`src/rtl/alu_cmd_sequencer_if.sv`:
```
// Command, arithmetic-unit and response channels of the ALU command sequencer.
// The master modport is the sequencer's view; the slave modport is the surrounding logic's view.
interface alu_cmd_sequencer_if #(
  parameter int unsigned WIDTH_AB  = 16,
  parameter int unsigned WIDTH_RES = 32
);
  logic                 cmd_valid;
  logic                 cmd_ready;
  logic [3:0]           cmd_fun;
  logic [WIDTH_AB-1:0]  cmd_a;
  logic [WIDTH_AB-1:0]  cmd_b;

  logic [WIDTH_AB-1:0]  alu_a;
  logic [WIDTH_AB-1:0]  alu_b;
  logic [3:0]           alu_fun;
  logic                 alu_en;
  logic [WIDTH_RES-1:0] alu_res;
  logic                 alu_flag;
  logic                 alu_carry;

  logic                 rsp_valid;
  logic                 rsp_ready;
  logic [WIDTH_AB-1:0]  rsp_data;
  logic                 rsp_last;
  logic                 rsp_carry;
  logic                 rsp_err;

  modport master (
    input  cmd_valid, cmd_fun, cmd_a, cmd_b,
    output cmd_ready,
    output alu_a, alu_b, alu_fun, alu_en,
    input  alu_res, alu_flag, alu_carry,
    output rsp_valid, rsp_data, rsp_last, rsp_carry, rsp_err,
    input  rsp_ready
  );

  modport slave (
    output cmd_valid, cmd_fun, cmd_a, cmd_b,
    input  cmd_ready,
    input  alu_a, alu_b, alu_fun, alu_en,
    output alu_res, alu_flag, alu_carry,
    input  rsp_valid, rsp_data, rsp_last, rsp_carry, rsp_err,
    output rsp_ready
  );
endinterface

```
`src/rtl/alu_cmd_sequencer.sv`:
```
// Initiator for the arithmetic unit: issues one command, waits for the unit's flag
// (or a timeout), then returns the result as two beats, low half first.
module alu_cmd_sequencer #(
  parameter int unsigned WIDTH_AB  = 16,
  parameter int unsigned WIDTH_RES = 32,
  parameter int unsigned TIMEOUT   = 4
) (
  input  logic                clock,
  input  logic                rest,
  alu_cmd_sequencer_if.master bus
);

  typedef enum logic [2:0] {
    S_IDLE,
    S_ISSUE,
    S_WAIT,
    S_RSP_LO,
    S_RSP_HI
  } state_e;

  localparam logic [3:0] TIMEOUT_C = 4'(TIMEOUT);

  state_e              state_q;
  logic                cmd_ready_q;
  logic [WIDTH_AB-1:0] alu_a_q;
  logic [WIDTH_AB-1:0] alu_b_q;
  logic [3:0]          alu_fun_q;
  logic                alu_en_q;
  logic [3:0]          cnt_q;
  logic [WIDTH_AB-1:0] cap_hi_q;
  logic                rsp_valid_q;
  logic [WIDTH_AB-1:0] rsp_data_q;
  logic                rsp_last_q;
  logic                rsp_carry_q;
  logic                rsp_err_q;

  logic                div_zero;

  assign div_zero = (bus.cmd_fun[1:0] == 2'b11) && (bus.cmd_b == '0);

  // Only the high half of the result needs holding: the low half goes straight
  // into the response data register when the result is captured.
  always_ff @(posedge clock) begin
    if (rest) begin
      state_q     <= S_IDLE;
      cmd_ready_q <= 1'b0;
      alu_a_q     <= '0;
      alu_b_q     <= '0;
      alu_fun_q   <= '0;
      alu_en_q    <= 1'b0;
      cnt_q       <= '0;
      cap_hi_q    <= '0;
      rsp_valid_q <= 1'b0;
      rsp_data_q  <= '0;
      rsp_last_q  <= 1'b0;
      rsp_carry_q <= 1'b0;
      rsp_err_q   <= 1'b0;
    end else begin
      case (state_q)
        S_IDLE: begin
          cmd_ready_q <= 1'b1;
          if (bus.cmd_valid && cmd_ready_q) begin
            cmd_ready_q <= 1'b0;
            alu_a_q     <= bus.cmd_a;
            alu_b_q     <= bus.cmd_b;
            alu_fun_q   <= bus.cmd_fun;
            if (div_zero) begin
              cap_hi_q    <= '0;
              rsp_valid_q <= 1'b1;
              rsp_data_q  <= '0;
              rsp_last_q  <= 1'b0;
              rsp_carry_q <= 1'b0;
              rsp_err_q   <= 1'b1;
              state_q     <= S_RSP_LO;
            end else begin
              alu_en_q <= 1'b1;
              state_q  <= S_ISSUE;
            end
          end
        end
        S_ISSUE: begin
          alu_en_q <= 1'b0;
          cnt_q    <= '0;
          state_q  <= S_WAIT;
        end
        S_WAIT: begin
          cnt_q <= cnt_q + 4'd1;
          if (bus.alu_flag) begin
            cap_hi_q    <= bus.alu_res[WIDTH_RES-1:WIDTH_AB];
            rsp_valid_q <= 1'b1;
            rsp_data_q  <= bus.alu_res[WIDTH_AB-1:0];
            rsp_last_q  <= 1'b0;
            rsp_carry_q <= bus.alu_carry;
            rsp_err_q   <= 1'b0;
            state_q     <= S_RSP_LO;
          end else if (cnt_q + 4'd1 == TIMEOUT_C) begin
            cap_hi_q    <= '0;
            rsp_valid_q <= 1'b1;
            rsp_data_q  <= '0;
            rsp_last_q  <= 1'b0;
            rsp_carry_q <= 1'b0;
            rsp_err_q   <= 1'b1;
            state_q     <= S_RSP_LO;
          end
        end
        S_RSP_LO: begin
          if (bus.rsp_ready) begin
            rsp_data_q <= cap_hi_q;
            rsp_last_q <= 1'b1;
            state_q    <= S_RSP_HI;
          end
        end
        S_RSP_HI: begin
          if (bus.rsp_ready) begin
            rsp_valid_q <= 1'b0;
            rsp_data_q  <= '0;
            rsp_last_q  <= 1'b0;
            cmd_ready_q <= 1'b1;
            state_q     <= S_IDLE;
          end
        end
        default: state_q <= S_IDLE;
      endcase
    end
  end

  assign bus.cmd_ready = cmd_ready_q;
  assign bus.alu_a     = alu_a_q;
  assign bus.alu_b     = alu_b_q;
  assign bus.alu_fun   = alu_fun_q;
  assign bus.alu_en    = alu_en_q;
  assign bus.rsp_valid = rsp_valid_q;
  assign bus.rsp_data  = rsp_data_q;
  assign bus.rsp_last  = rsp_last_q;
  assign bus.rsp_carry = rsp_carry_q;
  assign bus.rsp_err   = rsp_err_q;

endmodule

```
`src/flat_wrapper.sv`:
```
// flat-port wrapper written by rule: the top's interface ports become plain ports
module alu_cmd_sequencer_flat 
#(
  parameter int unsigned WIDTH_AB  = 16,
  parameter int unsigned WIDTH_RES = 32,
  parameter int unsigned TIMEOUT   = 4
)
  (clock, rest, bus_cmd_valid, bus_cmd_fun, bus_cmd_a, bus_cmd_b, bus_cmd_ready, bus_alu_a, bus_alu_b, bus_alu_fun, bus_alu_en, bus_alu_res, bus_alu_flag, bus_alu_carry, bus_rsp_valid, bus_rsp_data, bus_rsp_last, bus_rsp_carry, bus_rsp_err, bus_rsp_ready);
  alu_cmd_sequencer_if #(.WIDTH_AB(WIDTH_AB), .WIDTH_RES(WIDTH_RES)) bus_i ();
  input  logic clock;
  input  logic rest;
  input wire logic [$bits(bus_i.cmd_valid)-1:0] bus_cmd_valid;
  input wire logic [$bits(bus_i.cmd_fun)-1:0] bus_cmd_fun;
  input wire logic [$bits(bus_i.cmd_a)-1:0] bus_cmd_a;
  input wire logic [$bits(bus_i.cmd_b)-1:0] bus_cmd_b;
  output wire logic [$bits(bus_i.cmd_ready)-1:0] bus_cmd_ready;
  output wire logic [$bits(bus_i.alu_a)-1:0] bus_alu_a;
  output wire logic [$bits(bus_i.alu_b)-1:0] bus_alu_b;
  output wire logic [$bits(bus_i.alu_fun)-1:0] bus_alu_fun;
  output wire logic [$bits(bus_i.alu_en)-1:0] bus_alu_en;
  input wire logic [$bits(bus_i.alu_res)-1:0] bus_alu_res;
  input wire logic [$bits(bus_i.alu_flag)-1:0] bus_alu_flag;
  input wire logic [$bits(bus_i.alu_carry)-1:0] bus_alu_carry;
  output wire logic [$bits(bus_i.rsp_valid)-1:0] bus_rsp_valid;
  output wire logic [$bits(bus_i.rsp_data)-1:0] bus_rsp_data;
  output wire logic [$bits(bus_i.rsp_last)-1:0] bus_rsp_last;
  output wire logic [$bits(bus_i.rsp_carry)-1:0] bus_rsp_carry;
  output wire logic [$bits(bus_i.rsp_err)-1:0] bus_rsp_err;
  input wire logic [$bits(bus_i.rsp_ready)-1:0] bus_rsp_ready;
  assign bus_i.cmd_valid = bus_cmd_valid;
  assign bus_i.cmd_fun = bus_cmd_fun;
  assign bus_i.cmd_a = bus_cmd_a;
  assign bus_i.cmd_b = bus_cmd_b;
  assign bus_cmd_ready = bus_i.cmd_ready;
  assign bus_alu_a = bus_i.alu_a;
  assign bus_alu_b = bus_i.alu_b;
  assign bus_alu_fun = bus_i.alu_fun;
  assign bus_alu_en = bus_i.alu_en;
  assign bus_i.alu_res = bus_alu_res;
  assign bus_i.alu_flag = bus_alu_flag;
  assign bus_i.alu_carry = bus_alu_carry;
  assign bus_rsp_valid = bus_i.rsp_valid;
  assign bus_rsp_data = bus_i.rsp_data;
  assign bus_rsp_last = bus_i.rsp_last;
  assign bus_rsp_carry = bus_i.rsp_carry;
  assign bus_rsp_err = bus_i.rsp_err;
  assign bus_i.rsp_ready = bus_rsp_ready;
  alu_cmd_sequencer #(.WIDTH_AB(WIDTH_AB), .WIDTH_RES(WIDTH_RES), .TIMEOUT(TIMEOUT)) u_core (.clock(clock), .rest(rest), .bus(bus_i));
endmodule
```
`config.mk`:
```
export PLATFORM = asap7
export DESIGN_NAME = alu_cmd_sequencer_flat
export DESIGN_NICKNAME = d
export VERILOG_FILES = /design/src/rtl/alu_cmd_sequencer_if.sv /design/src/rtl/alu_cmd_sequencer.sv /design/src/flat_wrapper.sv
export SDC_FILE = /design/constraint.sdc
export NUM_CORES = 1
export LEC_CHECK = 0
export BUFFER_PORTS_ARGS = -buffer_cell BUFx2_ASAP7_75t_R
export CELL_PAD_IN_SITES_DETAIL_PLACEMENT = 1
export CELL_PAD_IN_SITES_GLOBAL_PLACEMENT = 1
export CORE_MARGIN = 2.5
export CORE_UTILIZATION = 37
export CORNER = WC
export CTS_BUF_LIST = BUFx8_ASAP7_75t_R
export DETAILED_ROUTE_END_ITERATION = 16
export GPL_TIMING_DRIVEN = 0
export PLACE_DENSITY = 0.88
export SETUP_SLACK_MARGIN = 2.0
export SLEW_MARGIN = 20
export SYNTH_ARGS = -nofsm -noshare
export SYNTH_HDL_FRONTEND = slang
export SYNTH_SLANG_ARGS = --single-unit
export TNS_END_PERCENT = 1
```
`constraint.sdc`:
```
# times in ps, capacitances in fF
create_clock -name clock -period 450 [get_ports clock]
set_input_delay 45 -clock clock [delete_from_list [all_inputs] [get_ports clock]]
set_output_delay 45 -clock clock [all_outputs]
set_load 5 [all_outputs]
```
==> results by group, run 1 <==
Outcome
  – Status: completed

Route
  – Final wirelength: 1780 um
  – TritonRoute pass-1 iters: 4
  – Via density: ~6.7
  – Initial drt markers: 190
  – Routed length per instance: around 2.4 um
  – ANT nets after route: 0
  – M3 WL: ~770 um
  – DRC viols: 0
  – M4 routed WL: ~270 um
  – Vias: around 5,000
  – M2 wire length: 652 um

STA
  – Max Freq: roughly 2200 MHz
  – Number of setup violations in the final report: 0
  – Final hold violations: 0
  – Pin slew with the least headroom to its limit: around 110 ps
  – Pins Over Slew Limit: 0
  – RSZ-0062 raised after global routing: yes
  – Period utilisation layout: slightly below 100%
  – Post-layout min period: between 400 and 500 ps
  – Skew final: approximately 3.9 ps
  – Max-slew headroom: roughly 67%
  – Fin Setup TNS: 0 ps

Placed design
  – DPL Wire Length: roughly 1400 um
  – Routability congestion estimate: approximately 0.56
  – IO Port Bufs: 130
  – Placed Cells: approximately 690

Hold path
  – Hold WC Path Type: in -> reg

Finish
  – Register area: roughly 24 um2
  – Nets: approximately 710
  – Area of the multi-input gates: roughly 24 um2
  – Layout area overhead: 28.3%
  – Commonest cells after routing, fill and taps aside: BUFx2 (208), INVx1 (81), DFFHQNx1 (81)
  – Most common cell after layout, fill and taps aside: BUFx2
  – Final Instance Count excl. Fillers: approximately 730
  – Share of layout cells above drive strength 1: between 50 and 60%
  – N_diodes: 0
  – Filler cells: roughly 1,100
  – Final Util: between 40% and 50%

Critical path
  – Crit Path Max Fanout: 7
  – Crit path kind: reg -> reg
  – Top delay family on crit path: compound AO/OA/AOI/OAI gates
  – Req. time, crit path: approximately 520 ps
  – Worst Path Buf+Inv: 4
  – CP startpoint kind: flop
  – Cell Chain, Critical Path: BUFx6f > AND3x4 > OA21x2 > AO221x1 > AOI21x1 > BUFx6f > NAND3x2 > BUFx6f > AO32x1 > BUFx2
  – Critical Path Max Stage Delay: between 80 and 90 ps
  – Worst path most repeated cell: BUFx6f
  – Worst setup EP type: flop
  – Crit path DAT: 518 ps
  – Crit-path slowest cell: DFFHQNx1

Flow run
  – # Max-Cap Violations: 0

Clock network
  – Worst skew pair latency: 76 ps
  – Cts bufs inserted: 9
  – CTS Hold Bufs: 0
  – Clock Sinks: a little over 80
  – CTS H-Tree Depth: 3
  – TritonCTS clock tree: done
  – Reg clk slew, reported paths: ~25 ps
  – Clk buf depth: 2
  – Clock Tree Root: BUFx8

Logic synthesis
  – Simple-Gate Fraction of Synth Area: between 10% and 20%
  – Avg Inst Size Synth: about 0.12 um2
  – Largest family of logic cells by synthesized area: compound AO/OA/AOI/OAI gates
  – Synth top area share: around 41%
  – Synth top area cells: DFFHQNx1 (41%), BUFx2 (9.3%), OA211x2 (8.0%), AO32x1 (7.0%), AO21x1 (6.5%)
  – YS warnings: 1
  – Synth area leader: DFFHQNx1
  – Syn nets: between 500 and 600
  – Post-synthesis xor/xnor area fraction: 0%
  – Post-synthesis adder-cell area fraction: 0%
  – Mapped Cells: 474
  – Distinct cells, synth: 31
  – Compound-cell area share of the yosys netlist: 27.5%
  – Yosys reg bits: 81
  – Cell Area, Synth: 58.0 um2
  – Sequential share of the synthesized area: about two fifths

Pwr
  – P per Cell Area: approximately 6800 nW/um2
  – VDD IR max: between 1.5 and 2 mV
  – Leak: roughly 1.1 uW

Floorplanning
  – Vert. Die Dim: approximately 18 um
  – Initial Utilization: a little under two fifths
  – Horiz. Die Dim: approximately 18 um
  – Area of the die: ~310 um2
  – Cell Rows: 45
  – IO Pins: 132
  – CORE AREA: 152 um2

GRT
  – Global-route wire length before repair: between 2000 and 3000 um
  – GRT Total Usage: between 6 and 7%
  – Vias in the first global route: approximately 4,800
  – GR Overflow Total: 0
  – Pin count of the biggest net entering global routing: 14
-- synthesized netlist by cell type, drive strengths merged --
cell type / count
BUF: 92
INV: 82
DFFHQN: 81
AO21: 59
OA211: 40
AO32: 35
NOR2: 22
AND5: 16
NAND2: 8
AND2: 7
OA21: 6
OR4: 6
AND3: 5
AOI21: 3
AOI221: 2
NAND3: 2
OR2: 2
OR3: 2
AND4: 1
AO221: 1
AOI211: 1
OAI21: 1
-- worst paths after layout --
| path | from | to | slack [ps] | cells after the start |
|---|---|---|---|---|
| min | rest | u_core.bus.rsp_data[15] | 22 | 3 |
| max reg2reg | u_core.state_q[0] | u_core.cap_hi_q[5] | 5 | 10 |
| min reg2reg | u_core.bus.rsp_err | u_core.bus.rsp_err | 88 | 1 |
| max | u_core.state_q[0] | u_core.cap_hi_q[5] | 5 | 10 |
-- logic make-up (layout without fill, tap and decap cells) --
kind of cell	count (synthesis)	in the layout
DFF	81	81
buffers and inverters	174	337
AOI/OAI and AO/OA	148	148
and+or+nand+nor	71	71
-- stage by stage --
stage | instance area, um2 | worst slack [ps] | total power [uW] | hold slack, ps
after floorplan | 58.0 | 2.41 | 332 | 70.4
after global placement | 70.1 | -22.4 | 368 | 84.4
after detailed placement | 70.1 | -34.7 | 371 | 85.4
after CTS | 73.6 | 3.29 | 502 | 19.6
after global routing | 74.5 | -7.13 | 521 | 19.2
final | 74.5 | 5.43 | 505 | 22.3
-- report_power, final --
group | switching (uW) | internal [uW] | total [uW]
clock network | 61.4 | 62.6 | 124
logic | 95.6 | 87.5 | 184
registers | 4.61 | 192 | 197
-- repair_timing --
action	4_1_cts	5_1_grt
endpoints found under the setup margin	29	64
pin swaps	2	9
setup buffers	8	7
resized for setup	8	9
gates cloned	2	1
-- worst register-to-register path: cells and delay by family (launching register included) --
kind            cells  stage delay (ps)
compound gates      4              152
simple gates        2               72
flops               1               81
buf+inv             4              137
-- layout make-up --
type | instances | area share, %
clock buffers | 10 | 2.35
repair buffers | 148 | 15.2
clock inverters | 5 | 0.509
plain buffers | 92 | 10.4
multi-input cells | 219 | 31.6
inverters | 82 | 4.83
well taps | 90 | 3.52
flip-flops and latches | 81 | 31.7
-- metal layers --
metal  part of all wire, %  track usage, %  up-vias
M1                       -               -     1902
M2                      37            14.0     2576
M3                      43            12.2      320
M4                      15            4.28       68
M5                     5.3            2.64        0
M6                       0               0        0
M7                       0               0        -
-- flip-flops by register name (all words and copies together) (netlist names) --
register,cells
u_core.bus.cmd_ready,1
u_core.cnt_q,4
u_core.bus.alu_b,16
u_core.bus.alu_a,16
u_core.cap_hi_q,16
u_core.bus.alu_en,1
u_core.bus.rsp_last,1
u_core.bus.rsp_data,16
u_core.bus.rsp_err,1
u_core.bus.rsp_valid,1
u_core.bus.rsp_carry,1
u_core.bus.alu_fun,4
u_core.state_q,3
Note: power is estimated with default switching activity, not from simulation.
==> run 2, diff against run 1 <==
--- a/config.mk
+++ b/config.mk
@@ -6,15 +6,15 @@
 export NUM_CORES = 1
 export LEC_CHECK = 0
 export BUFFER_PORTS_ARGS = -buffer_cell BUFx2_ASAP7_75t_R
-export CELL_PAD_IN_SITES_DETAIL_PLACEMENT = 1
+export CELL_PAD_IN_SITES_DETAIL_PLACEMENT = 0
 export CELL_PAD_IN_SITES_GLOBAL_PLACEMENT = 1
 export CORE_MARGIN = 2.5
-export CORE_UTILIZATION = 37
+export CORE_UTILIZATION = 41
 export CORNER = WC
 export CTS_BUF_LIST = BUFx8_ASAP7_75t_R
 export DETAILED_ROUTE_END_ITERATION = 16
 export GPL_TIMING_DRIVEN = 0
-export PLACE_DENSITY = 0.88
+export PLACE_DENSITY = 0.92
 export SETUP_SLACK_MARGIN = 2.0
 export SLEW_MARGIN = 20
 export SYNTH_ARGS = -nofsm -noshare
==> constraint.sdc (replaced) <==
# times in ps, capacitances in fF
create_clock -name clock -period 460 [get_ports clock]
set_input_delay 46 -clock clock [delete_from_list [all_inputs] [get_ports clock]]
set_output_delay 46 -clock clock [all_outputs]
set_load 5 [all_outputs]
==> run 2 against run 1 <==
  * Combinational power decreased by 5%
  * Via count decreased by 1.9%
  * Cell count decreased by 0.96%
  * Non-clock buffer count decreased by 4
  * Fmax decreased by 0.14%
==> results by group, run 2 (synthesized netlist as in run 1, its figures left out) <==
Outcome
  – Status: completed (unchanged)

Placed design
  – Placed Cells: 690 (was 694)
  – Routability congestion estimate: 0.574 (was 0.559)
  – DPL Wire Length: 1220 um (was 1370 um)
  – IO Port Bufs: 130 (unchanged)

Floorplanning
  – Horiz. Die Dim: 16.9 um (was 17.5 um)
  – Vert. Die Dim: 16.9 um (was 17.5 um)
  – Area of the die: 286 um2 (was 307 um2)
  – Initial Utilization: 42.3% (was 38.3%)
  – IO Pins: 132 (unchanged)
  – Cell Rows: 43 (was 45)
  – CORE AREA: 137 um2 (was 152 um2)

Route
  – Max Used Layer: M5 (unchanged)
  – DRC viols: 0 (unchanged)
  – M4 routed WL: 242 um (was 265 um)
  – Routed length per instance: 2.15 um (was 2.45 um)
  – M2 wire length: 585 um (was 652 um)
  – Initial drt markers: 111 (was 190)
  – ANT nets after route: 0 (unchanged)
  – TritonRoute pass-1 iters: 4 (unchanged)
  – M3 WL: 605 um (was 767 um)
  – Vias: 4,774 (was 4,866)
  – Final wirelength: 1550 um (was 1780 um)
  – Via density: 6.63 (was 6.69)

Clock network
  – Cts bufs inserted: 9 (unchanged)
  – Clock Tree Root: BUFx8 (unchanged)
  – CTS Hold Bufs: 0 (unchanged)
  – Worst skew pair latency: 77 ps (was 76 ps)
  – TritonCTS clock tree: done (unchanged)
  – CTS H-Tree Depth: 3 (unchanged)
  – Clk buf depth: 2 (unchanged)
  – Clock Sinks: 81 (unchanged)
  – Reg clk slew, reported paths: 25 ps (about the same)

Critical path
  – CP startpoint kind: flop (unchanged)
  – Crit path DAT: 505 ps (was 518 ps)
  – Crit Path Max Fanout: 10 (was 7)
  – Worst setup EP type: flop (unchanged)
  – Crit path kind: reg -> reg (unchanged)
  – Req. time, crit path: 520 ps (was 524 ps)

STA
  – Skew final: 3.99 ps (was 3.93 ps)
  – Final hold violations: 0 (unchanged)
  – Post-layout min period: 445 ps (about the same)
  – Pin slew with the least headroom to its limit: 111 ps (was 106 ps)
  – Number of setup violations in the final report: 0 (unchanged)
  – Max-slew headroom: 65.2% (was 66.8%)
  – Pins Over Slew Limit: 0 (unchanged)
  – RSZ-0062 raised after global routing: no (was yes)
  – Period utilisation layout: 96.8% (was 98.8%)
  – Max Freq: 2250 MHz (about the same)

Pwr
  – Leak: 1.06 uW (was 1.07 uW)
  – P per Cell Area: 6600 nW/um2 (was 6780 nW/um2)
  – Tot Pwr: 487 uW (was 505 uW)
  – VDD IR max: 2.26 mV (was 1.99 mV)

Finish
  – N_diodes: 0 (unchanged)
  – Commonest cells after routing, fill and taps aside: BUFx2 (210), INVx1 (82), DFFHQNx1 (81) (was BUFx2 (208), INVx1 (81), DFFHQNx1 (81))
  – Layout area overhead: 27.2% (was 28.3%)
  – Final Instance Count excl. Fillers: 720 (was 727)
  – Most common cell after layout, fill and taps aside: BUFx2 (unchanged)
  – Share of layout cells above drive strength 1: 51.9% (was 52.4%)
  – Nets: 703 (was 707)
  – Filler cells: 739 (was 1,063)

GRT
  – Vias in the first global route: 4,466 (was 4,755)
  – GR Overflow Total: 0 (unchanged)
  – Global-route wire length before repair: 2310 um (was 2600 um)
  – GRT Total Usage: 6.38% (was 6.74%)
  – Pin count of the biggest net entering global routing: 14 (unchanged)

Hold path
  – Hold WC Path Type: in -> reg (unchanged)

Flow run
  – # Max-Cap Violations: 0 (unchanged)
==> run 2: cell types whose count changed in the layout (fill, tap and decap cells not counted), sizes merged <==
cell	change
BUF	-4
INV	+1
==> run 2: metal layers <==
metal | global-route usage [%] | vias to the layer above
M7 | 0 | -
M1 | - | 1895
M3 | 10.5 | 363
M2 | 13.4 | 2437
M6 | 0 | 0
M4 | 4.31 | 79
M5 | 3.45 | 0
==> run 2: final cells by class <==
type	instances	area [um2]	share of cell area (%)
Sequential cell	81	23.6	32.0
Multi-Input combinational cell	219	23.3	31.6
Timing Repair Buffer	144	10.9	14.7
Buffer	92	7.70	10.4
Inverter	82	3.60	4.88
Tap cell	86	2.51	3.40
Clock buffer	10	1.75	2.37
Clock inverter	6	0.408	0.553
==> run 2: critical path, stage by stage (launching register included) <==
cell and delay, ps:
DFFHQNx1 80, BUFx6f 37, INVx2 21, AND3x4 53
AO221x1 51, AOI21x1 19, BUFx6f 35, NAND3x2 26
BUFx6f 38, AO32x1 38, BUFx3 26
==> run 2: power breakdown <==
part           total [uW]  leakage (uW)  switching, uW  internal, uW
sequential            193         0.211           4.35           188
combinational         174         0.806           90.3          83.0
clock                 120        0.0387           59.0          61.3
total                 487          1.06            154           332
==> run 2: timing repair <==
item,in CTS,in global routing
cloned,0,2
setup endpoints to repair,26,32
resized for setup,2,8
setup buffers,3,9
pin swaps,1,2
==> run 2: final timing paths <==
| check | from | endpoint | slack, ps | cells past startpoint |
|---|---|---|---|---|
| setup / recovery | u_core.state_q[1] | u_core.cap_hi_q[14] | 15 | 10 |
| hold reg to reg | u_core.bus.rsp_err | u_core.bus.rsp_err | 89 | 1 |
| setup reg to reg | u_core.state_q[1] | u_core.cap_hi_q[14] | 15 | 10 |
| hold / removal | bus_alu_res[26] | u_core.cap_hi_q[10] | 23 | 3 |
==> run 2: stage by stage <==
stage               instance area, um2  setup TNS (ps)  hold WS (ps)  setup slack (ps)  util (%)
CTS                               72.6               0          20.5              1.36      52.9
finish                            73.8               0          22.7              14.8      53.8
detailed placement                70.0            -268          87.4             -12.6      51.0
global route                      73.8               0          18.1              3.88      53.8
floorplan                         58.0               0          71.4              12.4         -
global placement                  70.0            -193          84.5             -11.1      51.0
==> run 3, diff against run 2 <==
--- a/config.mk
+++ b/config.mk
@@ -11,9 +11,10 @@
 export CORE_MARGIN = 2.5
 export CORE_UTILIZATION = 41
 export CORNER = WC
-export CTS_BUF_LIST = BUFx8_ASAP7_75t_R
+export CTS_BUF_LIST = BUFx4_ASAP7_75t_R
 export DETAILED_ROUTE_END_ITERATION = 16
 export GPL_TIMING_DRIVEN = 0
+export HOLD_SLACK_MARGIN = 2.0
 export PLACE_DENSITY = 0.92
 export SETUP_SLACK_MARGIN = 2.0
 export SLEW_MARGIN = 20
==> run 3 against run 2 <==
  * Combinational power hardly changed
  * Critical path depth stayed put
  * Fmax is 0.82% lower
  * Cell count is 2.9% higher
==> results by group, run 3 (synthesized netlist as in run 1, its figures left out) <==
STA
  – Pins Over Slew Limit: 0 (unchanged)
  – Fin worst setup slack: 11.1 ps (was 14.8 ps)
  – Max Freq: 2230 MHz (was 2250 MHz)
  – Skew final: 6.40 ps (was 3.99 ps)
  – Period utilisation layout: 97.6% (was 96.8%)
  – RSZ-0062 raised after global routing: yes (was no)
  – Max-slew headroom: 65.7% (was 65.2%)
  – Number of setup violations in the final report: 0 (unchanged)
  – Pin slew with the least headroom to its limit: 110 ps (was 111 ps)
  – Post-layout min period: 449 ps (was 445 ps)
  – Final hold violations: 0 (unchanged)

GRT
  – GRT Total Usage: 6.46% (was 6.38%)
  – Pin count of the biggest net entering global routing: 14 (unchanged)
  – Vias in the first global route: 4,584 (was 4,466)
  – GR Overflow Total: 0 (unchanged)
  – Global-route wire length before repair: 2340 um (was 2310 um)

Placed design
  – Placed Cells: 690 (unchanged)
  – DPL Wire Length: 1220 um (unchanged)
  – IO Port Bufs: 130 (unchanged)
  – Routability congestion estimate: 0.574 (unchanged)
  – Placement Setup Slack: -12.6 ps (unchanged)

Finish
  – N_diodes: 0 (unchanged)
  – Final Instance Count excl. Fillers: 741 (was 720)
  – Commonest cells after routing, fill and taps aside: BUFx2 (229), INVx1 (81), DFFHQNx1 (81) (was BUFx2 (210), INVx1 (82), DFFHQNx1 (81))
  – Layout area overhead: 28.5% (was 27.2%)
  – Most common cell after layout, fill and taps aside: BUFx2 (unchanged)
  – Nets: 724 (was 703)
  – Share of layout cells above drive strength 1: 53.4% (was 51.9%)

Route
  – ANT nets after route: 0 (unchanged)
  – TritonRoute pass-1 iters: 4 (unchanged)
  – Vias: 4,882 (was 4,774)
  – M4 routed WL: 237 um (was 242 um)
  – DRC viols: 0 (unchanged)
  – Via density: 6.59 (was 6.63)
  – Routed length per instance: 2.10 um (was 2.15 um)
  – Final wirelength: 1560 um (was 1550 um)
  – Initial drt markers: 95 (was 111)
  – M2 wire length: 585 um (unchanged)
  – M3 WL: 619 um (was 605 um)

Floorplanning
  – Initial Utilization: 42.3% (unchanged)
  – CORE AREA: 137 um2 (unchanged)
  – Area of the die: 286 um2 (unchanged)
  – Cell Rows: 43 (unchanged)
  – Vert. Die Dim: 16.9 um (unchanged)
  – Horiz. Die Dim: 16.9 um (unchanged)
  – IO Pins: 132 (unchanged)

Critical path
  – Worst setup EP type: flop (unchanged)
  – Crit Path Max Fanout: 9 (was 10)
  – Top delay family on crit path: buffers and inverters (unchanged)
  – Reg2reg start: u_core.state_q[0] (was u_core.state_q[1])
  – Worst Path Buf+Inv: 4 (was 5)
  – Crit path DAT: 525 ps (was 505 ps)
  – Req. time, crit path: 536 ps (was 520 ps)
  – Crit-path slowest cell: DFFHQNx1 (unchanged)
  – Worst path most repeated cell: BUFx6f (unchanged)
  – Cell Chain, Critical Path: BUFx6f > AND3x2 > OA21x2 > AO221x1 > AOI21x1 > BUFx6f > NAND3x2 > BUFx6f > AO32x1 > BUFx2 (was BUFx6f > INVx2 > AND3x4 > AO221x1 > AOI21x1 > BUFx6f > NAND3x2 > BUFx6f > AO32x1 > BUFx3)
  – Crit path kind: reg -> reg (unchanged)
  – Critical Path Max Stage Delay: 86 ps (was 80 ps)
  – CP startpoint kind: flop (unchanged)
  – Reg2Reg Setup Slack: 11 ps (was 15 ps)
  – Crit. Startpoint: u_core.state_q[0] (was u_core.state_q[1])

Hold path
  – Worst Hold Launch: bus_cmd_a[5] (was bus_alu_res[26])
  – Hold WC Path Type: in -> reg (unchanged)

Clock network
  – CTS H-Tree Depth: 3 (unchanged)
  – Clock Tree Root: BUFx4 (was BUFx8)
  – Clock Sinks: 81 (unchanged)
  – Reg clk slew, reported paths: 38 ps (was 25 ps)
  – Clk buf depth: 2 (unchanged)
  – Worst skew pair latency: 95 ps (was 77 ps)
  – Cts bufs inserted: 9 (unchanged)
  – TritonCTS clock tree: done (unchanged)

Flow run
  – # Max-Cap Violations: 0 (unchanged)

Outcome
  – Status: completed (unchanged)

Pwr
  – P per Cell Area: 6160 nW/um2 (was 6600 nW/um2)
  – Leak: 1.06 uW (about the same)
  – Tot Pwr: 459 uW (was 487 uW)
  – VDD IR max: 2.18 mV (was 2.26 mV)
==> run 3: cell types whose count changed in the layout (fill, tap and decap cells not counted), sizes merged <==
cell  previous run  this run
BUF            246       267
==> run 3: per-layer routing <==
layer	GRT usage, %	share of wire, %	up-vias
M6	0	0	0
M3	10.9	40	360
M1	-	-	1938
M5	3.63	7.5	0
M4	4.12	15	81
M2	13.4	38	2503
M7	0	0	-
==> run 3: final cells by class <==
cell class | count | area [um2]
Timing Repair Buffer | 165 | 12.4
Fill cell | 744 | 62.7
Sequential cell | 81 | 23.6
Inverter | 82 | 3.60
Clock buffer | 10 | 1.02
Buffer | 92 | 7.64
Clock inverter | 6 | 0.423
Tap cell | 86 | 2.51
Multi-Input combinational cell | 219 | 23.3
==> run 3: worst paths after layout <==
check                   endpoint  cells past startpoint
max           u_core.cap_hi_q[4]                     10
min          u_core.bus.alu_a[5]                      3
max reg2reg   u_core.cap_hi_q[4]                     10
min reg2reg   u_core.bus.rsp_err                      1
==> run 3: worst reg2reg max path: stages (launching register included) <==
cell,delay [ps]
DFFHQNx1,86
BUFx6f,35
AND3x2,53
OA21x2,36
AO221x1,32
AOI21x1,19
BUFx6f,35
NAND3x2,32
BUFx6f,38
AO32x1,37
BUFx2,29
==> run 3: repair_timing <==
item,in CTS,in global routing
hold buffers,15,3
resized for setup,8,1
cloned,2,1
endpoints found under the hold margin,15,3
setup endpoints to repair,26,37
setup buffers,7,7
pin swaps,2,0
==> run 3: where the power goes <==
group,switching [uW],internal [uW]
Combinational,90.7,85.1
Sequential,4.36,187
Clock,56.6,34.5
==> run 3: per-stage QoR <==
stage               hold slack (ps)  utilization (%)  setup TNS, ps  instance area (um2)
floorplan                      71.4                -              0                 58.0
global placement               84.5             51.0           -193                 70.0
detailed placement             87.4             51.0           -268                 70.0
CTS                            2.16             53.7              0                 73.7
global route                   15.4             54.3              0                 74.6
finish                         23.4             54.3              0                 74.6
